Note: the PDK is modified. The flow below ran on ASAP7 with modified .lib files, in which the cells' delays, pin capacitances and power were randomly rescaled. The results are therefore not those of the original ASAP7. The other PDK files (.lef, .gds, wire RC) are unchanged.

## src/rtl/z88_sram_arbiter_if.sv

```systemverilog
// Bus bundle between the two byte-wide masters, the arbiter and the SRAM pins.
// The slave modport is the arbiter's view; the master modport is the
// requesters' and pin-driver's view.
interface z88_sram_arbiter_if;
  // Port 0: Z88 core RAM bus
  logic        p0_req;
  logic        p0_we;
  logic [18:0] p0_a;
  logic [7:0]  p0_di;
  logic [7:0]  p0_do;
  logic        p0_ack;
  // Port 1: secondary master (screen fetch, loader DMA)
  logic        p1_req;
  logic        p1_we;
  logic [18:0] p1_a;
  logic [7:0]  p1_di;
  logic [7:0]  p1_do;
  logic        p1_ack;
  // SRAM pins (tristate is resolved at the top level)
  logic [17:0] sram_a;
  logic [15:0] sram_dq_i;
  logic [15:0] sram_dq_o;
  logic        sram_dq_oe;
  logic        sram_ce_n;
  logic        sram_oe_n;
  logic        sram_we_n;
  logic        sram_ub_n;
  logic        sram_lb_n;

  modport slave (
    input  p0_req, p0_we, p0_a, p0_di,
    output p0_do, p0_ack,
    input  p1_req, p1_we, p1_a, p1_di,
    output p1_do, p1_ack,
    output sram_a,
    input  sram_dq_i,
    output sram_dq_o, sram_dq_oe,
    output sram_ce_n, sram_oe_n, sram_we_n, sram_ub_n, sram_lb_n
  );

  modport master (
    output p0_req, p0_we, p0_a, p0_di,
    input  p0_do, p0_ack,
    output p1_req, p1_we, p1_a, p1_di,
    input  p1_do, p1_ack,
    input  sram_a,
    output sram_dq_i,
    input  sram_dq_o, sram_dq_oe,
    input  sram_ce_n, sram_oe_n, sram_we_n, sram_ub_n, sram_lb_n
  );
endinterface

```

## src/rtl/z88_sram_arbiter.sv

```systemverilog
// Two-port round-robin arbiter and access sequencer for the 256Kx16 async
// SRAM holding the Z88's byte-addressed RAM. Every output is registered.
module z88_sram_arbiter #(
  parameter int unsigned ACCESS_CYCLES = 2
) (
  input logic                  clk,
  input logic                  reset_n,
  z88_sram_arbiter_if.slave    bus
);

  if (ACCESS_CYCLES < 1 || ACCESS_CYCLES > 15) begin : g_bad_access_cycles
    $error("ACCESS_CYCLES must be in 1..15");
  end

  localparam logic [3:0] CntLoad = 4'(ACCESS_CYCLES - 1);

  typedef enum logic [1:0] {
    StIdle,
    StAccess,
    StDone
  } state_e;

  state_e r_state, w_state_d;

  logic [3:0]  r_cnt, w_cnt_d;
  logic        r_sel, w_sel_d;                 // port owning the current access
  logic        r_last_grant, w_last_grant_d;   // 0 = port 0, 1 = port 1
  logic        r_we, w_we_d;
  logic        r_lane, w_lane_d;               // byte address bit 0 (1 = upper byte)
  logic [17:0] r_sram_a, w_sram_a_d;
  logic [15:0] r_dq_o, w_dq_o_d;
  logic        r_dq_oe, w_dq_oe_d;
  logic        r_ce_n, w_ce_n_d;
  logic        r_oe_n, w_oe_n_d;
  logic        r_we_n, w_we_n_d;
  logic        r_ub_n, w_ub_n_d;
  logic        r_lb_n, w_lb_n_d;
  logic [7:0]  r_p0_do, w_p0_do_d;
  logic [7:0]  r_p1_do, w_p1_do_d;
  logic        r_p0_ack, w_p0_ack_d;
  logic        r_p1_ack, w_p1_ack_d;

  logic        w_any_req;
  logic        w_grant;
  logic        w_sel_we;
  logic [18:0] w_sel_a;
  logic [7:0]  w_sel_di;
  logic [7:0]  w_rd_byte;

  assign w_any_req = bus.p0_req | bus.p1_req;
  assign w_rd_byte = r_lane ? bus.sram_dq_i[15:8] : bus.sram_dq_i[7:0];

  // Grant: a lone requester wins; on a tie the port not granted last wins.
  always_comb begin
    w_grant = bus.p1_req;
    if (bus.p0_req && bus.p1_req) begin
      w_grant = ~r_last_grant;
    end
    w_sel_we = w_grant ? bus.p1_we : bus.p0_we;
    w_sel_a  = w_grant ? bus.p1_a  : bus.p0_a;
    w_sel_di = w_grant ? bus.p1_di : bus.p0_di;
  end

  // Next-state and registered-output values; strobes idle high unless driven.
  always_comb begin
    w_state_d      = r_state;
    w_cnt_d        = r_cnt;
    w_sel_d        = r_sel;
    w_last_grant_d = r_last_grant;
    w_we_d         = r_we;
    w_lane_d       = r_lane;
    w_sram_a_d     = r_sram_a;
    w_dq_o_d       = r_dq_o;
    w_dq_oe_d      = r_dq_oe;
    w_ce_n_d       = 1'b1;
    w_oe_n_d       = 1'b1;
    w_we_n_d       = 1'b1;
    w_ub_n_d       = 1'b1;
    w_lb_n_d       = 1'b1;
    w_p0_ack_d     = 1'b0;
    w_p1_ack_d     = 1'b0;
    w_p0_do_d      = r_p0_do;
    w_p1_do_d      = r_p1_do;

    unique case (r_state)
      StIdle: begin
        w_dq_oe_d = 1'b0;
        if (w_any_req) begin
          w_state_d      = StAccess;
          w_sel_d        = w_grant;
          w_last_grant_d = w_grant;
          w_we_d         = w_sel_we;
          w_lane_d       = w_sel_a[0];
          w_sram_a_d     = w_sel_a[18:1];
          w_dq_o_d       = {w_sel_di, w_sel_di};
          w_cnt_d        = CntLoad;
          w_ce_n_d       = 1'b0;
          w_oe_n_d       = w_sel_we;
          w_we_n_d       = ~w_sel_we;
          w_ub_n_d       = ~w_sel_a[0];
          w_lb_n_d       = w_sel_a[0];
          w_dq_oe_d      = w_sel_we;
        end
      end

      StAccess: begin
        if (r_cnt == 4'd0) begin
          // Strobes release here; dq_oe is left alone so write data outlives we_n.
          w_state_d = StDone;
          if (r_sel) begin
            w_p1_ack_d = 1'b1;
            if (!r_we) begin
              w_p1_do_d = w_rd_byte;
            end
          end else begin
            w_p0_ack_d = 1'b1;
            if (!r_we) begin
              w_p0_do_d = w_rd_byte;
            end
          end
        end else begin
          w_cnt_d  = r_cnt - 4'd1;
          w_ce_n_d = 1'b0;
          w_oe_n_d = r_we;
          w_we_n_d = ~r_we;
          w_ub_n_d = ~r_lane;
          w_lb_n_d = r_lane;
        end
      end

      StDone: begin
        w_state_d = StIdle;
        w_dq_oe_d = 1'b0;
      end

      default: begin
        w_state_d = StIdle;
        w_dq_oe_d = 1'b0;
      end
    endcase
  end

  // FSM state register.
  always_ff @(posedge clk or negedge reset_n) begin
    if (!reset_n) begin
      r_state <= StIdle;
    end else begin
      r_state <= w_state_d;
    end
  end

  // Datapath and pin registers; reset aborts any access with strobes high.
  always_ff @(posedge clk or negedge reset_n) begin
    if (!reset_n) begin
      r_cnt        <= 4'd0;
      r_sel        <= 1'b0;
      r_last_grant <= 1'b1;
      r_we         <= 1'b0;
      r_lane       <= 1'b0;
      r_sram_a     <= 18'd0;
      r_dq_o       <= 16'd0;
      r_dq_oe      <= 1'b0;
      r_ce_n       <= 1'b1;
      r_oe_n       <= 1'b1;
      r_we_n       <= 1'b1;
      r_ub_n       <= 1'b1;
      r_lb_n       <= 1'b1;
      r_p0_do      <= 8'd0;
      r_p1_do      <= 8'd0;
      r_p0_ack     <= 1'b0;
      r_p1_ack     <= 1'b0;
    end else begin
      r_cnt        <= w_cnt_d;
      r_sel        <= w_sel_d;
      r_last_grant <= w_last_grant_d;
      r_we         <= w_we_d;
      r_lane       <= w_lane_d;
      r_sram_a     <= w_sram_a_d;
      r_dq_o       <= w_dq_o_d;
      r_dq_oe      <= w_dq_oe_d;
      r_ce_n       <= w_ce_n_d;
      r_oe_n       <= w_oe_n_d;
      r_we_n       <= w_we_n_d;
      r_ub_n       <= w_ub_n_d;
      r_lb_n       <= w_lb_n_d;
      r_p0_do      <= w_p0_do_d;
      r_p1_do      <= w_p1_do_d;
      r_p0_ack     <= w_p0_ack_d;
      r_p1_ack     <= w_p1_ack_d;
    end
  end

  assign bus.p0_do      = r_p0_do;
  assign bus.p1_do      = r_p1_do;
  assign bus.p0_ack     = r_p0_ack;
  assign bus.p1_ack     = r_p1_ack;
  assign bus.sram_a     = r_sram_a;
  assign bus.sram_dq_o  = r_dq_o;
  assign bus.sram_dq_oe = r_dq_oe;
  assign bus.sram_ce_n  = r_ce_n;
  assign bus.sram_oe_n  = r_oe_n;
  assign bus.sram_we_n  = r_we_n;
  assign bus.sram_ub_n  = r_ub_n;
  assign bus.sram_lb_n  = r_lb_n;

endmodule

```

## src/flat_wrapper.sv

```systemverilog
// flat-port wrapper written by rule: the top's interface ports become plain ports
module z88_sram_arbiter_flat 
#(
  parameter int unsigned ACCESS_CYCLES = 2
)
  (clk, reset_n, bus_p0_req, bus_p0_we, bus_p0_a, bus_p0_di, bus_p0_do, bus_p0_ack, bus_p1_req, bus_p1_we, bus_p1_a, bus_p1_di, bus_p1_do, bus_p1_ack, bus_sram_a, bus_sram_dq_i, bus_sram_dq_o, bus_sram_dq_oe, bus_sram_ce_n, bus_sram_oe_n, bus_sram_we_n, bus_sram_ub_n, bus_sram_lb_n);
  z88_sram_arbiter_if bus_i ();
  input logic clk;
  input logic reset_n;
  input wire logic [$bits(bus_i.p0_req)-1:0] bus_p0_req;
  input wire logic [$bits(bus_i.p0_we)-1:0] bus_p0_we;
  input wire logic [$bits(bus_i.p0_a)-1:0] bus_p0_a;
  input wire logic [$bits(bus_i.p0_di)-1:0] bus_p0_di;
  output wire logic [$bits(bus_i.p0_do)-1:0] bus_p0_do;
  output wire logic [$bits(bus_i.p0_ack)-1:0] bus_p0_ack;
  input wire logic [$bits(bus_i.p1_req)-1:0] bus_p1_req;
  input wire logic [$bits(bus_i.p1_we)-1:0] bus_p1_we;
  input wire logic [$bits(bus_i.p1_a)-1:0] bus_p1_a;
  input wire logic [$bits(bus_i.p1_di)-1:0] bus_p1_di;
  output wire logic [$bits(bus_i.p1_do)-1:0] bus_p1_do;
  output wire logic [$bits(bus_i.p1_ack)-1:0] bus_p1_ack;
  output wire logic [$bits(bus_i.sram_a)-1:0] bus_sram_a;
  input wire logic [$bits(bus_i.sram_dq_i)-1:0] bus_sram_dq_i;
  output wire logic [$bits(bus_i.sram_dq_o)-1:0] bus_sram_dq_o;
  output wire logic [$bits(bus_i.sram_dq_oe)-1:0] bus_sram_dq_oe;
  output wire logic [$bits(bus_i.sram_ce_n)-1:0] bus_sram_ce_n;
  output wire logic [$bits(bus_i.sram_oe_n)-1:0] bus_sram_oe_n;
  output wire logic [$bits(bus_i.sram_we_n)-1:0] bus_sram_we_n;
  output wire logic [$bits(bus_i.sram_ub_n)-1:0] bus_sram_ub_n;
  output wire logic [$bits(bus_i.sram_lb_n)-1:0] bus_sram_lb_n;
  assign bus_i.p0_req = bus_p0_req;
  assign bus_i.p0_we = bus_p0_we;
  assign bus_i.p0_a = bus_p0_a;
  assign bus_i.p0_di = bus_p0_di;
  assign bus_p0_do = bus_i.p0_do;
  assign bus_p0_ack = bus_i.p0_ack;
  assign bus_i.p1_req = bus_p1_req;
  assign bus_i.p1_we = bus_p1_we;
  assign bus_i.p1_a = bus_p1_a;
  assign bus_i.p1_di = bus_p1_di;
  assign bus_p1_do = bus_i.p1_do;
  assign bus_p1_ack = bus_i.p1_ack;
  assign bus_sram_a = bus_i.sram_a;
  assign bus_i.sram_dq_i = bus_sram_dq_i;
  assign bus_sram_dq_o = bus_i.sram_dq_o;
  assign bus_sram_dq_oe = bus_i.sram_dq_oe;
  assign bus_sram_ce_n = bus_i.sram_ce_n;
  assign bus_sram_oe_n = bus_i.sram_oe_n;
  assign bus_sram_we_n = bus_i.sram_we_n;
  assign bus_sram_ub_n = bus_i.sram_ub_n;
  assign bus_sram_lb_n = bus_i.sram_lb_n;
  z88_sram_arbiter #(.ACCESS_CYCLES(ACCESS_CYCLES)) u_core (.clk(clk), .reset_n(reset_n), .bus(bus_i));
endmodule
```

## config.mk

```make
export PLATFORM = asap7
export DESIGN_NAME = z88_sram_arbiter_flat
export DESIGN_NICKNAME = d
export VERILOG_FILES = /design/src/rtl/z88_sram_arbiter_if.sv /design/src/rtl/z88_sram_arbiter.sv /design/src/flat_wrapper.sv
export SDC_FILE = /design/constraint.sdc
export NUM_CORES = 1
export LEC_CHECK = 0
export BUFFER_PORTS_ARGS = -buffer_cell BUFx4_ASAP7_75t_R
export CORE_MARGIN = 1.2
export CORE_UTILIZATION = 45
export CORNER = WC
export CTS_BUF_LIST = BUFx8_ASAP7_75t_R
export CTS_CLUSTER_SIZE = 14
export DETAILED_ROUTE_END_ITERATION = 10
export PLACE_DENSITY = 0.74
export REMOVE_ABC_BUFFERS = 1
export SYNTH_ARGS = -nofsm -noshare
export SYNTH_HDL_FRONTEND = slang
export SYNTH_SLANG_ARGS = --single-unit
export WC_NLDM_LIB_FILES = /design/modified/asap7sc7p5t_AO_RVT_SS_nldm_211120.lib /design/modified/asap7sc7p5t_INVBUF_RVT_SS_nldm_220122.lib /design/modified/asap7sc7p5t_OA_RVT_SS_nldm_211120.lib /design/modified/asap7sc7p5t_SIMPLE_RVT_SS_nldm_211120.lib /design/modified/asap7sc7p5t_SEQ_RVT_SS_nldm_220123.lib
```

## constraint.sdc

```tcl
# times in ps, capacitances in fF
create_clock -name clk -period 502 [get_ports clk]
set_input_delay 50.2 -clock clk [delete_from_list [all_inputs] [get_ports clk]]
set_output_delay 50.2 -clock clk [all_outputs]
set_load 1 [all_outputs]
```

## asap7_excerpts/config.mk

```make
# Some lines of asap7/config.mk
# The design's config.mk overrides what is set with ?=.
export DONT_USE_CELLS          = *x1p*_ASAP7* *xp*_ASAP7*
export DONT_USE_CELLS          += SDF* ICG*
export IO_PLACER_H             ?= M4
export IO_PLACER_V             ?= M5
export PLACE_DENSITY ?= 0.60
export MIN_ROUTING_LAYER       ?= M2
export MIN_CLK_ROUTING_LAYER   ?= M4
export MAX_ROUTING_LAYER       ?= M7
```

## asap7_excerpts/tech.lef

```lef
# Some lines of asap7/lef/asap7_tech_1x_201209.lef
LAYER M1
  TYPE ROUTING ;
  DIRECTION VERTICAL ;
  PITCH 0.036 ;
  WIDTH 0.018 ;
END M1
LAYER M2
  TYPE ROUTING ;
  DIRECTION HORIZONTAL ;
  WIDTH 0.018 ;
  PITCH 0.045 0.036 ;
END M2
LAYER M3
  TYPE ROUTING ;
  DIRECTION VERTICAL ;
  PITCH 0.036 ;
  WIDTH 0.018 ;
END M3
LAYER M4
  TYPE ROUTING ;
  DIRECTION HORIZONTAL ;
  PITCH 0.048 ;
  WIDTH 0.024 ;
END M4
LAYER M5
  TYPE ROUTING ;
  DIRECTION VERTICAL ;
  PITCH 0.048 ;
  WIDTH 0.024 ;
END M5
LAYER M6
  TYPE ROUTING ;
  DIRECTION HORIZONTAL ;
  PITCH 0.064 ;
  WIDTH 0.032 ;
END M6
LAYER M7
  TYPE ROUTING ;
  DIRECTION VERTICAL ;
  PITCH 0.064 ;
  WIDTH 0.032 ;
  TYPE ROUTING ;
  DIRECTION VERTICAL ;
END M7
# Some lines of asap7/lef/asap7sc7p5t_28_R_1x_220121a.lef
SITE asap7sc7p5t
  CLASS CORE ;
  SIZE 0.054 BY 0.270 ;
END asap7sc7p5t
```

## asap7_excerpts/setRC.tcl

```tcl
# Some lines of asap7/setRC.tcl
# kohm/um and fF/um, for estimates until the routed wires are extracted.
set_layer_rc -layer M2 -resistance 4.62311E-02 -capacitance 1.84542E-01
set_layer_rc -layer M3 -resistance 3.63251E-02 -capacitance 1.53955E-01
set_layer_rc -layer M4 -resistance 2.03083E-02 -capacitance 1.89434E-01
set_layer_rc -layer M5 -resistance 1.93005E-02 -capacitance 1.71593E-01
set_layer_rc -layer M6 -resistance 1.18619E-02 -capacitance 1.76146E-01
set_layer_rc -layer M7 -resistance 1.25311E-02 -capacitance 1.47030E-01
set_wire_rc -signal -resistance 3.23151E-02 -capacitance 1.73323E-01
set_wire_rc -clock -resistance 5.13971E-02 -capacitance 1.44549E-01
```

## asap7_excerpts/modified/cells.lib

```liberty
/* modified .lib: these are not the original PDK's values */
/* An excerpt, not the whole library; the values are the modified ones that the flow read. Cells:
   for some kinds of gate, the type with the most instances after synthesis (run 1). It also covers
   part of the worst setup path after layout (run 1). Delay tables are given for some arcs of that
   path, cut to the rows and columns near its slews and loads. Where several tables fit an arc's
   edges, the slowest sets its delay; tables that set no delay on this path are left out. The other
   tables are samples, cut to their first index points. Units and nominal conditions, the same in
   each file, are given once. Other cells, attributes and tables are omitted. */
/* /design/modified/asap7sc7p5t_AO_RVT_SS_nldm_211120.lib (modified) */
library (asap7sc7p5t_AO_RVT_SS_nldm_211120) {
  delay_model : table_lookup;
  capacitive_load_unit (1,ff);
  leakage_power_unit : "1pW";
  time_unit : "1ps";
  voltage_unit : "1V";
  input_threshold_pct_fall : 50;
  input_threshold_pct_rise : 50;
  nom_voltage : 0.63;
  output_threshold_pct_fall : 50;
  output_threshold_pct_rise : 50;
  slew_lower_threshold_pct_fall : 10;
  slew_lower_threshold_pct_rise : 10;
  slew_upper_threshold_pct_fall : 90;
  slew_upper_threshold_pct_rise : 90;
  lu_table_template (delay_template_7x7_x1) {
    variable_1 : input_net_transition;
    variable_2 : total_output_net_capacitance;
  }
  cell (AO21x1_ASAP7_75t_R) {
    area : 0.08748;
    leakage_power () {
      value : 1292.41;
    }
    pin (Y) {
      direction : output;
      function : "(A1 * A2) + (B)";
      timing () {
        related_pin : "B";
        timing_sense : positive_unate;
        timing_type : combinational;
        when : "(!A1 * A2)";
        cell_rise (delay_template_7x7_x1) {
          index_1 ("40, 80, 160");
          index_2 ("0.72, 1.44");
          values ( \
            "26.0753, 30.3194", \
            "32.8245, 37.1288", \
            "42.0776, 46.5497" \
          );
        }
      }
    }
    pin (A1) {
      direction : input;
      capacitance : 0.658568;
    }
    pin (A2) {
      direction : input;
      capacitance : 0.676163;
    }
    pin (B) {
      direction : input;
      capacitance : 0.6773;
    }
  }
}
/* /design/modified/asap7sc7p5t_INVBUF_RVT_SS_nldm_220122.lib (modified) */
library (asap7sc7p5t_INVBUF_RVT_SS_nldm_211120) {
  lu_table_template (delay_template_7x7_x1) {
    variable_1 : input_net_transition;
    variable_2 : total_output_net_capacitance;
  }
  cell (BUFx2_ASAP7_75t_R) {
    area : 0.0729;
    leakage_power () {
      value : 1904.76;
    }
    pin (Y) {
      direction : output;
      function : "A";
    }
    pin (A) {
      direction : input;
      capacitance : 0.5065;
    }
  }
  cell (BUFx3_ASAP7_75t_R) {
    area : 0.08748;
    pin (Y) {
      direction : output;
      function : "A";
      timing () {
        related_pin : "A";
        timing_sense : positive_unate;
        timing_type : combinational;
        cell_rise (delay_template_7x7_x1) {
          index_1 ("80, 160, 320");
          index_2 ("11.52, 23.04, 46.08");
          values ( \
            "61.0248, 83.5528, 128.461", \
            "73.8022, 96.4518, 141.162", \
            "91.6115, 114.008, 158.851" \
          );
        }
      }
    }
    pin (A) {
      direction : input;
      capacitance : 0.587707;
    }
  }
  cell (INVx1_ASAP7_75t_R) {
    area : 0.04374;
    leakage_power () {
      value : 756.659;
    }
    pin (Y) {
      direction : output;
      function : "!A";
      timing () {
        related_pin : "A";
        timing_sense : negative_unate;
        timing_type : combinational;
        cell_rise (delay_template_7x7_x1) {
          index_1 ("5, 10");
          index_2 ("0.72, 1.44, 2.88");
          values ( \
            "8.04818, 11.8449, 19.3417", \
            "9.48146, 13.3043, 20.8098" \
          );
        }
      }
    }
    pin (A) {
      direction : input;
      capacitance : 0.71767;
    }
  }
}
/* /design/modified/asap7sc7p5t_OA_RVT_SS_nldm_211120.lib (modified) */
library (asap7sc7p5t_OA_RVT_SS_nldm_211120) {
  lu_table_template (delay_template_7x7_x1) {
    variable_1 : input_net_transition;
    variable_2 : total_output_net_capacitance;
  }
  power_lut_template (power_template_7x7_x1) {
    variable_1 : input_transition_time;
    variable_2 : total_output_net_capacitance;
  }
  cell (OA22x2_ASAP7_75t_R) {
    area : 0.1458;
    leakage_power () {
      value : 3041.47;
    }
    pin (Y) {
      direction : output;
      function : "(A1 * B1) + (A1 * B2) + (A2 * B1) + (A2 * B2)";
      timing () {
        related_pin : "B2";
        timing_sense : positive_unate;
        timing_type : combinational;
        when : "(A1 * !A2 * !B1)";
        cell_rise (delay_template_7x7_x1) {
          index_1 ("10, 20");
          index_2 ("1.44, 2.88");
          values ( \
            "30.8899, 36.3543", \
            "33.3486, 38.8023" \
          );
        }
      }
      internal_power () {
        related_pin : "B2";
        when : "(!A1 * A2 * !B1)";
        rise_power (power_template_7x7_x1) {
          index_1 ("5, 10");
          index_2 ("1.44, 2.88, 5.76");
          values ( \
            "0.181306, 0.189134, 0.196649", \
            "0.178981, 0.186493, 0.194188" \
          );
        }
      }
    }
    pin (A1) {
      direction : input;
      capacitance : 0.53584;
    }
    pin (A2) {
      direction : input;
      capacitance : 0.576279;
    }
    pin (B1) {
      direction : input;
      capacitance : 0.488395;
    }
    pin (B2) {
      direction : input;
      capacitance : 0.54414;
    }
  }
  cell (OAI21x1_ASAP7_75t_R) {
    area : 0.11664;
    pin (Y) {
      direction : output;
      function : "(!A1 * !A2) + (!B)";
      timing () {
        related_pin : "B";
        timing_sense : negative_unate;
        timing_type : combinational;
        when : "(!A1 * A2)";
        cell_rise (delay_template_7x7_x1) {
          index_1 ("10, 20");
          index_2 ("5.76, 11.52, 23.04");
          values ( \
            "25.0697, 42.553, 77.184", \
            "28.5197, 45.9799, 80.5943" \
          );
        }
      }
    }
    pin (A1) {
      direction : input;
      capacitance : 1.08993;
    }
    pin (A2) {
      direction : input;
      capacitance : 0.926829;
    }
    pin (B) {
      direction : input;
      capacitance : 1.23761;
    }
  }
}
/* /design/modified/asap7sc7p5t_SIMPLE_RVT_SS_nldm_211120.lib (modified) */
library (asap7sc7p5t_SIMPLE_RVT_SS_nldm_211120) {
  lu_table_template (delay_template_7x7_x1) {
    variable_1 : input_net_transition;
    variable_2 : total_output_net_capacitance;
  }
  power_lut_template (power_template_7x7_x1) {
    variable_1 : input_transition_time;
    variable_2 : total_output_net_capacitance;
  }
  cell (AND2x2_ASAP7_75t_R) {
    area : 0.08748;
    leakage_power () {
      value : 1309.91;
    }
    pin (Y) {
      direction : output;
      function : "(A * B)";
      internal_power () {
        related_pin : "B";
        rise_power (power_template_7x7_x1) {
          index_1 ("5, 10, 20");
          index_2 ("1.44, 2.88, 5.76");
          values ( \
            "0.216603, 0.226041, 0.234423", \
            "0.213954, 0.222766, 0.231378", \
            "0.208414, 0.216576, 0.224707" \
          );
        }
      }
    }
    pin (A) {
      direction : input;
      capacitance : 0.581745;
    }
    pin (B) {
      direction : input;
      capacitance : 0.637504;
    }
  }
  cell (AND2x4_ASAP7_75t_R) {
    area : 0.1458;
    pin (Y) {
      direction : output;
      function : "(A * B)";
      timing () {
        related_pin : "B";
        timing_sense : positive_unate;
        timing_type : combinational;
        cell_fall (delay_template_7x7_x1) {
          index_1 ("40, 80, 160");
          index_2 ("2.88, 5.76, 11.52");
          values ( \
            "38.3104, 42.6747, 50.3236", \
            "48.8222, 53.5792, 61.4975", \
            "62.9613, 68.2869, 76.5901" \
          );
        }
      }
    }
    pin (A) {
      direction : input;
      capacitance : 1.23866;
    }
    pin (B) {
      direction : input;
      capacitance : 1.18933;
    }
  }
  cell (NAND2x1_ASAP7_75t_R) {
    area : 0.08748;
    leakage_power () {
      value : 1142.29;
    }
    pin (Y) {
      direction : output;
      function : "(!A) + (!B)";
      timing () {
        related_pin : "A";
        timing_sense : negative_unate;
        timing_type : combinational;
        cell_rise (delay_template_7x7_x1) {
          index_1 ("5, 10, 20");
          index_2 ("0.72, 1.44");
          values ( \
            "11.775, 15.5087", \
            "13.0684, 16.8342", \
            "15.8513, 19.5942" \
          );
        }
      }
    }
    pin (A) {
      direction : input;
      capacitance : 0.952646;
    }
    pin (B) {
      direction : input;
      capacitance : 0.952177;
    }
  }
  cell (OR3x1_ASAP7_75t_R) {
    area : 0.08748;
    leakage_power () {
      value : 877.27;
    }
    pin (Y) {
      direction : output;
      function : "(A) + (B) + (C)";
      timing () {
        related_pin : "A";
        timing_sense : positive_unate;
        timing_type : combinational;
        cell_rise (delay_template_7x7_x1) {
          index_1 ("5, 10, 20");
          index_2 ("0.72, 1.44");
          values ( \
            "14.8231, 18.5783", \
            "16.1669, 19.9406", \
            "18.8468, 22.6005" \
          );
        }
      }
    }
    pin (A) {
      direction : input;
      capacitance : 0.67549;
    }
    pin (B) {
      direction : input;
      capacitance : 0.628411;
    }
    pin (C) {
      direction : input;
      capacitance : 0.629052;
    }
  }
  cell (TIEHIx1_ASAP7_75t_R) {
    area : 0.04374;
    leakage_power () {
      value : 0.677112;
    }
    pin (H) {
      direction : output;
      function : "1";
    }
  }
}
/* /design/modified/asap7sc7p5t_SEQ_RVT_SS_nldm_220123.lib (modified) */
library (asap7sc7p5t_SEQ_RVT_SS_nldm_220123) {
  lu_table_template (delay_template_7x7) {
    variable_1 : input_net_transition;
    variable_2 : total_output_net_capacitance;
  }
  power_lut_template (passive_power_template_7x1) {
    variable_1 : input_transition_time;
  }
  cell (DFFASRHQNx1_ASAP7_75t_R) {
    area : 0.37908;
    leakage_power () {
      value : 2522.77;
    }
    pin (QN) {
      direction : output;
      function : "IQN";
      timing () {
        related_pin : "CLK";
        timing_sense : non_unate;
        timing_type : rising_edge;
        cell_fall (delay_template_7x7) {
          index_1 ("5, 10, 20");
          index_2 ("2.88, 5.76");
          values ( \
            "98.6993, 118.222", \
            "100.462, 119.972", \
            "103.961, 123.479" \
          );
        }
      }
    }
    pin (CLK) {
      direction : input;
      capacitance : 0.47304;
      internal_power () {
        when : "(!D * !RESETN * !SETN * !QN)";
        rise_power (passive_power_template_7x1) {
          index_1 ("5, 10, 20");
          values ( \
            "0.225004, 0.223338, 0.220698" \
          );
        }
      }
    }
    pin (D) {
      direction : input;
      capacitance : 0.575314;
    }
    pin (RESETN) {
      direction : input;
      capacitance : 0.767387;
    }
    pin (SETN) {
      direction : input;
      capacitance : 1.11879;
    }
    ff (IQN,IQNN) {
      clear : "!SETN";
      clocked_on : "CLK";
      next_state : "!D";
      preset : "!RESETN";
    }
  }
}
```

# results with the modified .lib
# == Word level (Yosys, flattened, before mapping) ==
# Cells that the tools add are included.
# totals
regBits,68
n_memories,0
in_bits,76
latchBits,0
romBits,0
ramBits,0
# op_classes
magnitude_cmp,0
div,0
mul,0
n_bitwise,7
n_mux,34
eq_ne,4
shift,0
n_reduce_logical,9
n_addsub,1
# ops
cell,count
$mux W1,19
$mux W19,1
$mux W8,2
$pmux W1 S2,6
$mux W4,2
$pmux W4 S2,1
$reduce_and A4 Y1,2
$not A1 Y1,6
$logic_not A4 Y1,1
$mux W2,2
$ne A2 B1 Y1 const B,2
$pmux W2 S2,1
$reduce_and A2 Y1,2
$sub A4 B1 Y4 const B,1
$reduce_and A3 Y1,1
$eq A2 B1 Y1 const B,1
$logic_not A2 Y1,1
$ne A2 B2 Y1 const B,1
$reduce_bool A2 Y1,1
$logic_and A1 B1 Y1,1
$or A1 B1 Y1,1

# == Longest topological paths before layout ==
# Gate-level depths: netlist (run 1).
# logic_depth
word_depth,6
depth_mapped,7
depth_no_buf,4

# == Worst setup path before layout (run 1) ==
# Ideal clock, no wire load.
# synth_path
path_kind,register to register
from,reg u_core.r_last_grant
to,"reg u_core.r_sram_a[12], in the netlist u_core.bus.sram_a[12]"
slack_ps,183.4
stages_incl_launch_ff,5
n_path_buf,1
period_less_slack_ps,318.6
required_ps,469.7
setup_time_ps,32.3
arrival_ps,286.3
path_cell_list,DFFASRHQNx1 > OAI21x1 > BUFx3 > AND2x2 > OA22x2
# synth_via
elab_chain_len,3
# synth_lines
element,line_no,source
start: declaration,z88_sram_arbiter.sv:27,"logic r_last_grant, w_last_grant_d;"
start signal: assignment,z88_sram_arbiter.sv:175,r_last_grant <= w_last_grant_d;
$not A1 Y1,z88_sram_arbiter.sv:57,w_grant = ~r_last_grant;
$mux W1,z88_sram_arbiter.sv:56,if (bus.p0_req && bus.p1_req) begin
$mux W19,z88_sram_arbiter.sv:60,w_sel_a = w_grant ? bus.p1_a : bus.p0_a;
end signal: assignment,z88_sram_arbiter.sv:178,r_sram_a <= w_sram_a_d;
end: declaration,z88_sram_arbiter.sv:30,"logic [17:0] r_sram_a, w_sram_a_d;"
# Every way passes these cells.
# A chain may end at the register's enable or synchronous reset.

# == Worst setup path after layout (run 1) ==
# layout_path
from,reg u_core.r_state[0]
to,"reg u_core.r_sram_a[16], in the netlist u_core.bus.sram_a[16]"
# layout_via
elab_chain_len,2
# layout_lines
element,line_no,source
start: declaration,z88_sram_arbiter.sv:23,"state_e r_state, w_state_d;"
start signal: assignment,z88_sram_arbiter.sv:146,r_state <= StIdle;
start signal: assignment,z88_sram_arbiter.sv:148,r_state <= w_state_d;
$logic_not A2 Y1,z88_sram_arbiter.sv:85,unique case (r_state)
$reduce_and A2 Y1 (no line),--,
# Every way passes these cells.

# == Use of the excerpt's cells after synthesis (run 1) ==
# synth_cells_by_type
cell_type,count,total_area_um2
DFFASRHQNx1,60,22.745
INVx1,59,2.581
AND2x2,37,3.237
AO21x1,36,3.149
OA22x2,27,3.937
NAND2x1,23,2.012
BUFx2,12,0.875
BUFx3,6,0.525
OAI21x1,4,0.467
OR3x1,3,0.262
AND2x4,1,0.146
TIEHIx1,1,0.044
other types (17),48,5.715
total,317,45.694

# == Cell delays on the worst setup path of the routed design (run 1) ==
# With extracted wires. A load is pins plus wire; the timer also models wire resistance, so a delay can differ from the table's value at that load.
# layout_launch
path_kind,register to register
launch_clk_at_ps,65.7
# layout_path_arcs
cell_type,arc,edge_in_out,wire_delay_in_ps,in_slew_ps,load_fF,arc_delay_ps,out_arrival_ps
DFFASRHQNx1,CLK->QN,rise->fall,0.0,18.9,5.38,120.3,186.0
AND2x4,B->Y,fall->fall,0.3,81.6,2.02,47.6,233.9
OAI21x1,B->Y,fall->rise,0.2,15.0,13.49,49.0,283.1
BUFx3,A->Y,rise->rise,1.2,196.0,16.67,86.9,371.2
AO21x1,B->Y,rise->rise,1.8,83.4,0.72,33.2,406.1
OA22x2,B2->Y,rise->rise,0.0,18.3,0.67,30.0,436.2
# layout_capture
arrival_ps,436.2
required_ps,538.8
slack_ps,102.5

# results with the modified .lib
==> qor.yml, run 1 <==
synth_instances: 317
critical_path_cell_sequence: "AND2x4, OAI21x1, BUFx3, AO21x1, OA22x2"
drc_errors: 0
power.combinational.fraction_pct: 55.3
layout_min_cycle_time_ps: 399.5
routed_wl_microns: 1026
clkSlewWorstSetupHoldPaths_ps: 21
route.m4.wl_microns: 174
cts-buffers-inserted: 9
cp_slowest_cell: "DFFASRHQNx1_ASAP7_75t_R"
timing.fmax_mhz: 2503
routed-wl-m3_microns: 419
worst_setup_path_end_kind: "flip-flop"
post_synth_fa_ha_maj_area_fraction_pct: 0
post-place-ws_ps: 104.6
count_of_antenna_diodes_in_the_layout: 0
yosys.area_share.xor_xnor_pct: 0
globalplace.congestion: 0.5393
post-cts-setup-buffer-count: 0
main_combinational_cell_family_by_area_after_synthesis: "compound AO/OA/AOI/OAI gates"
yosys_register_bits: 60
via_count: 3377
powerDensity_nw_per_um2: 13400
synthesis.yosys.warnings: 1
grt.total_usage_pct: 8.204
utilization_pct: 65.56
cp_slowest_stage_delay_ps: 120
totalNegativeSetupSlack_ps: 0
cts_root_buffer: "BUFx8_ASAP7_75t_R"
total_leakage_power_nw: 562.5
placement.io_buffers: 133
clock_sink_count: 60
post_synth_and_or_nand_nor_area_fraction_pct: 14.58
first_global_vias: 3371
wirelength_m2_microns: 385
worstRegToRegCells: 5
global_route.usage.m4_pct: 6.569
required_ps: 539
hold_viol_final: 0
p_int_uw: 624.2
r2r_slack_ps: 103
drt_pass_1_iters: 2
ys_seq_area_share_pct: 49.78
hold_path.class: "in -> async"
unrepaired_setup_endpoints_after_global_routing: "no"
placement_rows: 36
setup_slack_ps: 102.5
clk_path_buf_depth: 2
route.detailed.vias_per_inst: 5.883
postSynth.asyncResetShare_pct: 100.0
report.final.setup_viol: 0
grt_pass1_wl_microns: 1618
p_switching_uw: 228.1
worstMarginPinSlew_ps: 219.9
worst-setup-path-type: "reg -> reg"
slew_viol_final: 0
die_width_microns: 12.48
area_growth_syn_to_layout_pct: 39.31
outcome: "complete, no violations"
timing.clock.skew_ps: 4.756
post-layout-total-power_uw: 852.8
top_usage_layer: "M2"
grt_max_degree: 61
arrival_ps: 436
routed_antenna_nets: 0
post_cts.resized_instances: 0
syn_avg_cell_area_sq_um: 0.1441
synthTopCellsByArea: "DFFASRHQNx1_ASAP7_75t_R, OA22x2_ASAP7_75t_R, AND2x2_ASAP7_75t_R"
largest_fanout_on_the_critical_path: 20
rr_startpoint: "u_core.r_state[0]$_DFFE_PN0P_"
dp.final_hpwl_microns: 771.1
synth_largest_type_area_fraction_pct: 49.78
synth_cell_type_count: 29
floorplan.io_pins: 134
hold_buffers: 0
timing.final.crit_share_pct: 79.58
layout-drive-gt1-share_pct: 47.61
h-tree-depth: 3
routedWlPerCell_microns: 1.787
worst_slew_margin_rel_pct: 31.30
grtUsagem3_pct: 14.06
hold_ws_ps: 27.82
switching_share_pct: 26.75
cell_area_after_synthesis_sq_um: 45.69
synth_common_cells: "DFFASRHQNx1_ASAP7_75t_R, INVx1_ASAP7_75t_R, AND2x2_ASAP7_75t_R"
placeableCoreArea_sq_um: 97.10
grt_use_m2_pct: 17.42
worstSetupEndpoint: "u_core.bus.sram_a[16]$_DFFE_PN0P_"
max-vdd-ir-drop_uv: 4198
seq_power_share_pct: 28.4
floorplan.die_area_sq_um: 155.7
synthDominantAreaCellType: "DFFASRHQNx1_ASAP7_75t_R"
pwr-share-clk_pct: 16.4
complex_gate_fraction_of_the_synthesized_area_pct: 24.22
synth_top_flop_cell: "DFFASRHQNx1_ASAP7_75t_R"
setup.worst_path.start: "u_core.r_state[0]$_DFFE_PN0P_"
die_height_microns: 12.48
grt-ovfl-total: 0
tritoncts: "done"
drt-initial-drc-count: 55
worst_skew_pair.late_latency_ps: 67
finish.net_count: 574
initial_utilization_pct: 47.06
most_frequent_cell_after_synthesis: "DFFASRHQNx1_ASAP7_75t_R"
worstSetupStartpointType: "flip-flop"
max_cap_viols: 0
regToRegEndpoint: "u_core.bus.sram_a[16]$_DFFE_PN0P_"
cells in the final DEF (no fill, tap or decap), types with 10 or more instances in the layout:
| cell type | count |
|---|---|
| BUFx4_ASAP7_75t_R | 133 |
| INVx1_ASAP7_75t_R | 62 |
| DFFASRHQNx1_ASAP7_75t_R | 60 |
| TIEHIx1_ASAP7_75t_R | 60 |
| AND2x2_ASAP7_75t_R | 37 |
| AO21x1_ASAP7_75t_R | 36 |
| OA22x2_ASAP7_75t_R | 27 |
| NAND2x1_ASAP7_75t_R | 23 |
| OA21x2_ASAP7_75t_R | 21 |
| BUFx8_ASAP7_75t_R | 10 |
how the worst min path moves through the flow:
stage | startpoint | end | slack [ps] | depth (start not counted)
2_1_floorplan | reset_n | u_core.bus.sram_ce_n$_DFF_PN1_ | 9 | 0
3_3_place_gp | u_core.r_cnt[1]$_DFFE_PN0P_ | u_core.r_cnt[1]$_DFFE_PN0P_ | 92 | 1
3_5_place_dp | u_core.r_cnt[1]$_DFFE_PN0P_ | u_core.r_cnt[1]$_DFFE_PN0P_ | 93 | 1
4_1_cts | reset_n | u_core.bus.p1_ack$_DFF_PN0_ | 36 | 1
5_1_grt | reset_n | u_core.bus.p1_ack$_DFF_PN0_ | 32 | 1
6_report | reset_n | u_core.bus.sram_dq_oe$_DFFE_PN0N_ | 28 | 1
cell families after synthesis:
| group | count (synthesis) |
|---|---|
| AOI/OAI and AO/OA | 98 |
| buffers and inverters | 85 |
| DFF | 60 |
| other | 1 |
| and+or+nand+nor | 73 |
area by class of cell:
cell class                      instances  area [sq um]
Clock inverter                          5        0.2624
Tie cell                               60         2.624
Multi-Input combinational cell        171         17.73
Fill cell                             515         33.45
Timing Repair Buffer                  136         13.81
Tap cell                               72         2.100
Sequential cell                        60         22.74
Clock buffer                           10         1.750
Inverter                               60         2.639
through the flow:
stage	area [sq um]	cells
2_1_floorplan	45.74	351
3_3_place_gp	61.64	559
3_5_place_dp	61.64	559
4_1_cts	63.66	574
5_1_grt	63.66	574
6_report	63.66	574
worst max-delay path: cells and delay by family, from the launching register on:
family	cells	cell delay [ps]
compound gates	3	112
buf+inv	1	87
flops	1	120
simple gates	1	48
power by group through the flow:
stage / clock network, mW / registers [mW] / logic, mW
2_1_floorplan: 0 / 0.240 / 0.274
3_3_place_gp: 0 / 0.244 / 0.471
3_5_place_dp: 0 / 0.245 / 0.472
4_1_cts: 0.140 / 0.243 / 0.474
5_1_grt: 0.144 / 0.246 / 0.489
6_report: 0.140 / 0.242 / 0.471
flip-flops by register name, summed over array words and instances, names as in the netlist, 2 cells and up:
register / flops
u_core.r_state: 2
u_core.bus.p1_do: 8
u_core.bus.sram_dq_o: 8
u_core.bus.sram_a: 18
u_core.r_cnt: 4
u_core.bus.p0_do: 8
per-layer routing:
metal  up-vias  part of all wire, %
M7           -                    0
M6           0                    0
M5           0                  4.6
M4          51                   17
M3         231                   41
M2        1776                   38
M1        1319                    -
No activity file was read; power rests on OpenSTA's default activity.
==> inputs of run 2 (changes only) <==
- PLACE_DENSITY: 0.74 -> 0.77
- clock period: 502 -> 341 ps (I/O delays scaled with it)
# results with the modified .lib
==> qor.yml, run 2 (synthesis results as in run 1) <==
clkSlewWorstSetupHoldPaths_ps: 20  # was 21 ps
cp_slowest_cell: "DFFASRHQNx1_ASAP7_75t_R"  # unchanged
slew_viol_final: 0  # unchanged
route.detailed.vias_per_inst: 5.938  # was 5.883
first_global_vias: 3473  # was 3,371
timing.fmax_mhz: 3049  # was 2503 MHz
max_reg_flops: 18  # unchanged
floorplan.die_area_sq_um: 155.7  # unchanged
post_cts.resized_instances: 0  # unchanged
timing.clock.skew_ps: 4.032  # was 4.756 ps
max_cap_viols: 0  # unchanged
drc_errors: 0  # unchanged
regToRegEndpoint: "u_core.bus.sram_ub_n$_DFF_PN1_"  # was u_core.bus.sram_a[16]$_DFFE_PN0P_
placeableCoreArea_sq_um: 97.10  # unchanged
total_leakage_power_nw: 591.8  # was 562.5 nW
routed_wl_microns: 1063  # was 1026 microns
h-tree-depth: 3  # unchanged
count_of_antenna_diodes_in_the_layout: 0  # unchanged
worst_setup_path_end_kind: "flip-flop"  # unchanged
wirelength_m2_microns: 377  # was 385 microns
die_height_microns: 12.48  # unchanged
globalplace.congestion: 0.5316  # was 0.5393
routedWlPerCell_microns: 1.817  # was 1.787 microns
hold_viol_final: 0  # unchanged
initial_utilization_pct: 47.06  # unchanged
routed_antenna_nets: 0  # unchanged
drt-initial-drc-count: 90  # was 55
arrival_ps: 364  # was 436 ps
layout-drive-gt1-share_pct: 48.93  # was 47.61%
route.m4.wl_microns: 169  # was 174 microns
hold_ws_ps: 4.072  # was 27.82 ps
tritoncts: "done"  # unchanged
cts-buffers-inserted: 9  # unchanged
hold_buffers: 0  # unchanged
largest_fanout_on_the_critical_path: 22  # was 20
unrepaired_setup_endpoints_after_global_routing: "no"  # unchanged
die_width_microns: 12.48  # unchanged
family_with_the_most_delay_on_the_worst_path: "flip-flops"  # unchanged
grt.total_usage_pct: 8.551  # was 8.204%
mostFrequentLayoutCell: "BUFx4_ASAP7_75t_R"  # unchanged
setup_slack_ps: 12.98  # was 102.5 ps
routed-wl-m3_microns: 458  # was 419 microns
totalNegativeSetupSlack_ps: 0  # unchanged
layout_min_cycle_time_ps: 328.0  # was 399.5 ps
worst-setup-path-type: "reg -> reg"  # unchanged
max-vdd-ir-drop_uv: 7006  # was 4198 uV
worstRegToRegCells: 5  # unchanged
commonest_non_fill_non_tap_cells_in_the_layout: "BUFx4_ASAP7_75t_R, INVx1_ASAP7_75t_R, DFFASRHQNx1_ASAP7_75t_R, TIEHIx1_ASAP7_75t_R, AND2x2_ASAP7_75t_R"  # unchanged
outcome: "complete, no violations"  # unchanged
powerDensity_nw_per_um2: 19970  # was 13,400 nW/um^2
worstSetupStartpointType: "flip-flop"  # unchanged
timing.final.crit_share_pct: 96.19  # was 79.58%
cp_slowest_stage_delay_ps: 111  # was 120 ps
report.final.setup_viol: 0  # unchanged
worstMarginPinSlew_ps: 179.7  # was 219.9 ps
grt-ovfl-total: 0  # unchanged
hold_path.class: "in -> async"  # unchanged
placement_rows: 36  # unchanged
finish.net_count: 585  # was 574
via_count: 3474  # was 3,377
clock_sink_count: 60  # unchanged
cts_root_buffer: "BUFx8_ASAP7_75t_R"  # unchanged
post-cts-setup-buffer-count: 0  # unchanged
floorplan.io_pins: 134  # unchanged
area_growth_syn_to_layout_pct: 42.28  # was 39.31%
grt_pass1_wl_microns: 1690  # was 1618 microns
r2r_slack_ps: 13  # was 103 ps
dp.final_hpwl_microns: 834.8  # was 771.1 microns
required_ps: 377  # was 539 ps
grt_max_degree: 50  # was 61
path_buf_inv: 1  # unchanged
drt_pass_1_iters: 3  # was 2
placement.io_buffers: 133  # unchanged
critical_path_cell_sequence: "AND2x4, OAI21x1, BUFx6f, AOI211x1, AO21x1"  # was AND2x4, OAI21x1, BUFx3, AO21x1, OA22x2
clk_path_buf_depth: 2  # unchanged
rr_startpoint: "u_core.r_state[0]$_DFFE_PN0P_"  # unchanged
worst_skew_pair.late_latency_ps: 67  # about the same
post-place-ws_ps: 18.14  # was 104.6 ps
worst_slew_margin_rel_pct: 43.83  # was 31.30%
==> run 2: changes by cell type in the layout (fill, tap and decap cells not counted) <==
| cell | before | now |
|---|---|---|
| INVx1_ASAP7_75t_R | 62 | 61 |
| INVx3_ASAP7_75t_R | 1 | 0 |
| BUFx8_ASAP7_75t_R | 10 | 11 |
| BUFx2_ASAP7_75t_R | 2 | 7 |
| BUFx6f_ASAP7_75t_R | 0 | 6 |
| INVx2_ASAP7_75t_R | 2 | 3 |
==> run 2: area by class of cell <==
type                    instances  area (sq um)
multi-input cells             171         17.73
clock buffers                  11         1.925
fillers                       528         32.09
well taps                      72         2.100
inverters                      60         2.639
repair buffers                147         15.05
tie cells                      60         2.624
flip-flops and latches         60         22.74
clock inverters                 4        0.2041
==> run 2: through the flow <==
step | instance area, sq um | instances | utilization, % | total power, mW
final | 65.01 | 585 | 66.95 | 1.298
after CTS | 65.01 | 585 | 66.95 | 1.305
after floorplan | 45.74 | 351 | - | 0.7576
after global routing | 65.01 | 585 | 66.95 | 1.339
after detailed placement | 62.88 | 570 | 64.76 | 1.087
after global placement | 62.88 | 570 | 64.76 | 1.080
==> run 2: worst max path at each step <==
stage	start	end	slack, ps	cells past startpoint
after floorplan	u_core.r_state[0]$_DFFE_PN0P_	u_core.bus.sram_ub_n$_DFF_PN1_	-64	4
after global placement	u_core.r_cnt[2]$_DFFE_PN0P_	u_core.bus.p1_do[0]$_DFFE_PN0P_	23	4
after detailed placement	u_core.r_cnt[2]$_DFFE_PN0P_	u_core.bus.p1_do[4]$_DFFE_PN0P_	18	4
after CTS	u_core.r_state[0]$_DFFE_PN0P_	u_core.bus.sram_ub_n$_DFF_PN1_	14	5
after global routing	u_core.r_state[0]$_DFFE_PN0P_	u_core.bus.sram_ub_n$_DFF_PN1_	3	5
final	u_core.r_state[0]$_DFFE_PN0P_	u_core.bus.sram_ub_n$_DFF_PN1_	13	5
==> run 2: worst register-to-register path, stage delays in order (launching register included) <==
cell and delay, ps:
DFFASRHQNx1_ASAP7_75t_R 111, AND2x4_ASAP7_75t_R 45, OAI21x1_ASAP7_75t_R 19, BUFx6f_ASAP7_75t_R 40
AOI211x1_ASAP7_75t_R 51, AO21x1_ASAP7_75t_R 33
==> run 2: power breakdown <==
group	switching (mW)	internal, mW
clock network	0.0609	0.156
registers	0.0497	0.302
logic	0.231	0.498
total	0.341	0.956
==> run 2: routing by layer <==
layer / vias to the layer above / GRT usage [%] / share of wire [%]
M1: 1341 / - / -
M2: 1809 / 17.35 / 35
M3: 263 / 15.57 / 43
M4: 59 / 6.257 / 16
M5: 2 / 3.332 / 5.4
M6: 0 / 0 / 0
M7: - / 0 / 0
==> inputs of run 3 (changes only) <==
- CORE_ASPECT_RATIO: unset -> 0.75
- CTS_BUF_LIST: BUFx8_ASAP7_75t_R -> BUFx2_ASAP7_75t_R
# results with the modified .lib
==> qor.yml, run 3 (synthesis results as in run 1) <==
worst-setup-path-type: "reg -> reg"  # unchanged
required_ps: 399  # was 377 ps
drt_pass_1_iters: 4  # was 3
route.m4.wl_microns: 104  # was 169 microns
placement.io_buffers: 133  # unchanged
max_cap_viols: 0  # unchanged
via_count: 3545  # was 3,474
route.detailed.vias_per_inst: 6.070  # was 5.938
die_height_microns: 11.13  # was 12.48 microns
r2r_slack_ps: 11  # was 13 ps
tritoncts: "done"  # unchanged
h-tree-depth: 3  # unchanged
regToRegEndpoint: "u_core.bus.sram_a[0]$_DFFE_PN0P_"  # was u_core.bus.sram_ub_n$_DFF_PN1_
report.final.setup_viol: 0  # unchanged
worstHoldPathCells: 3
first_global_vias: 3556  # was 3,473
rr_startpoint: "u_core.r_state[1]$_DFFE_PN0P_"  # was u_core.r_state[0]$_DFFE_PN0P_
timing.final.crit_share_pct: 96.86  # was 96.19%
drt-initial-drc-count: 90  # unchanged
routed-wl-m3_microns: 476  # was 458 microns
powerDensity_nw_per_um2: 18430  # was 19,970 nW/um^2
multi_input_comb_area_sq_um: 17.83  # was 17.73 sq um
grt-ovfl-total: 0  # unchanged
mostFrequentLayoutCell: "BUFx4_ASAP7_75t_R"  # unchanged
commonest_non_fill_non_tap_cells_in_the_layout: "BUFx4_ASAP7_75t_R, INVx1_ASAP7_75t_R, DFFASRHQNx1_ASAP7_75t_R, TIEHIx1_ASAP7_75t_R, AND2x2_ASAP7_75t_R"  # unchanged
clkSlewWorstSetupHoldPaths_ps: 44  # was 20 ps
area_growth_syn_to_layout_pct: 40.78  # was 42.28%
drc_errors: 0  # unchanged
finish.net_count: 594  # was 585
dp.final_hpwl_microns: 834.3  # was 834.8 microns
wirelength_m2_microns: 356  # was 377 microns
placement_rows: 31  # was 36
fillerInstances: 567  # was 528
layout-drive-gt1-share_pct: 49.81  # was 48.93%
final_cell_area_sq_um: 64.33  # was 65.01 sq um
routed_antenna_nets: 0  # unchanged
globalplace.congestion: 0.5468  # was 0.5316
worstRegToRegCells: 5  # unchanged
grt_pass1_wl_microns: 1678  # was 1690 microns
cts-buffers-inserted: 9  # unchanged
worstMarginPinSlew_ps: 188.4  # was 179.7 ps
hold_viol_final: 0  # unchanged
timing.fmax_mhz: 3028  # was 3049 MHz
arrival_ps: 389  # was 364 ps
clock_sink_count: 60  # unchanged
post-place-ws_ps: 11.54  # was 18.14 ps
clk_path_buf_depth: 2  # unchanged
holdPathEnd: "u_core.bus.sram_dq_o[8]$_DFFE_PN0P_"
routed_wl_microns: 1073  # was 1063 microns
placeableCoreArea_sq_um: 96.72  # was 97.10 sq um
outcome: "complete, no violations"  # unchanged
slew_viol_final: 0  # unchanged
largest_fanout_on_the_critical_path: 23  # was 22
grt.total_usage_pct: 8.571  # was 8.551%
timing.clock.skew_ps: 6.602  # was 4.032 ps
max-vdd-ir-drop_uv: 3946  # was 7006 uV
floorplan.io_pins: 134  # unchanged
hold_path.class: "in -> reg"  # was in -> async
layout_min_cycle_time_ps: 330.3  # was 328.0 ps
hold_ws_ps: 12.17  # was 4.072 ps
worst_slew_margin_rel_pct: 41.14  # was 43.83%
die_width_microns: 14.04  # was 12.48 microns
routedWlPerCell_microns: 1.837  # was 1.817 microns
worst_setup_path_end_kind: "flip-flop"  # unchanged
max_reg_flops: 18  # unchanged
worst_skew_pair.late_latency_ps: 84  # was 67 ps
grt_max_degree: 28  # was 50
cts_root_buffer: "BUFx2_ASAP7_75t_R"  # was BUFx8_ASAP7_75t_R
worstSetupStartpointType: "flip-flop"  # unchanged
floorplan.die_area_sq_um: 156.2  # was 155.7 sq um
total_leakage_power_nw: 577.2  # was 591.8 nW
unrepaired_setup_endpoints_after_global_routing: "no"  # unchanged
count_of_antenna_diodes_in_the_layout: 0  # unchanged
initial_utilization_pct: 47.24  # was 47.06%
setup_slack_ps: 10.71  # was 12.98 ps
cell_area_reported_after_detailed_placement_sq_um: 62.55  # was 62.88 sq um
final-seq-area_sq_um: 22.74  # unchanged
holdCritStartpoint: "bus_p1_di[0]"
==> run 3: cell types whose count changed in the layout (fill, tap and decap cells not counted) <==
cell / delta
BUFx2_ASAP7_75t_R: +18
OA21x2_ASAP7_75t_R: +1
BUFx5_ASAP7_75t_R: +1
BUFx8_ASAP7_75t_R: -11
==> run 3: critical path, stage by stage (launching register included) <==
cell and delay [ps]:
DFFASRHQNx1_ASAP7_75t_R 115, AND2x4_ASAP7_75t_R 45, OAI21x1_ASAP7_75t_R 24, BUFx6f_ASAP7_75t_R 53, AO21x1_ASAP7_75t_R 30, OA22x2_ASAP7_75t_R 30
==> run 3: layout make-up <==
class                   instances  share of cell area [%]
clock inverters                 4                  0.3173
well taps                      62                   2.811
clock buffers                  11                   1.247
flip-flops and latches         60                   35.36
repair buffers                155                   24.37
inverters                      60                   4.102
tie cells                      60                   4.080
multi-input cells             172                   27.72
==> run 3: report_power, final <==
part	switching, mW	internal (mW)	leakage [nW]
clock	0.0571	0.0480	12.7
sequential	0.0487	0.300	94.4
combinational	0.231	0.501	470
==> run 3: metal layers <==
metal	part of all wire, %	vias up	track usage (%)
M4	9.7	127	3.210
M2	33	1787	17.73
M6	0	0	0
M5	13	0	6.668
M3	44	270	15.17
M1	-	1361	-
M7	0	-	0
==> run 3: how the worst max path moves through the flow <==
stage,startpoint,endpoint,slack [ps],cells after the start
3_5_place_dp,u_core.r_last_grant$_DFFE_PN1P_,u_core.bus.sram_a[0]$_DFFE_PN0P_,12,3
5_1_grt,u_core.r_state[1]$_DFFE_PN0P_,u_core.bus.sram_a[9]$_DFFE_PN0P_,3,5
6_report,u_core.r_state[1]$_DFFE_PN0P_,u_core.bus.sram_a[0]$_DFFE_PN0P_,11,5
2_1_floorplan,u_core.r_state[0]$_DFFE_PN0P_,u_core.bus.sram_ub_n$_DFF_PN1_,-64,4
4_1_cts,u_core.r_last_grant$_DFFE_PN1P_,u_core.bus.sram_a[0]$_DFFE_PN0P_,8,3
3_3_place_gp,u_core.r_last_grant$_DFFE_PN1P_,u_core.bus.sram_a[1]$_DFFE_PN0P_,18,3
==> run 3: stage by stage <==
step           cells  setup TNS (ps)  util (%)  power (mW)
3_5_place_dp     560               0     64.67       1.086
2_1_floorplan    351           -1023         -      0.7576
4_1_cts          580               0     66.08       1.190
5_1_grt          584               0     66.51       1.227
3_3_place_gp     560               0     64.67       1.078
6_report         584               0     66.51       1.186
==> run 3: what timing repair did <==
| item | in CTS | in global routing |
|---|---|---|
| endpoints found under the hold margin | 41 | 2 |
| setup buffers | 0 | 1 |
| resized for setup | 0 | 1 |
| endpoints found under the setup margin | 0 | 14 |
| hold buffers | 5 | 2 |
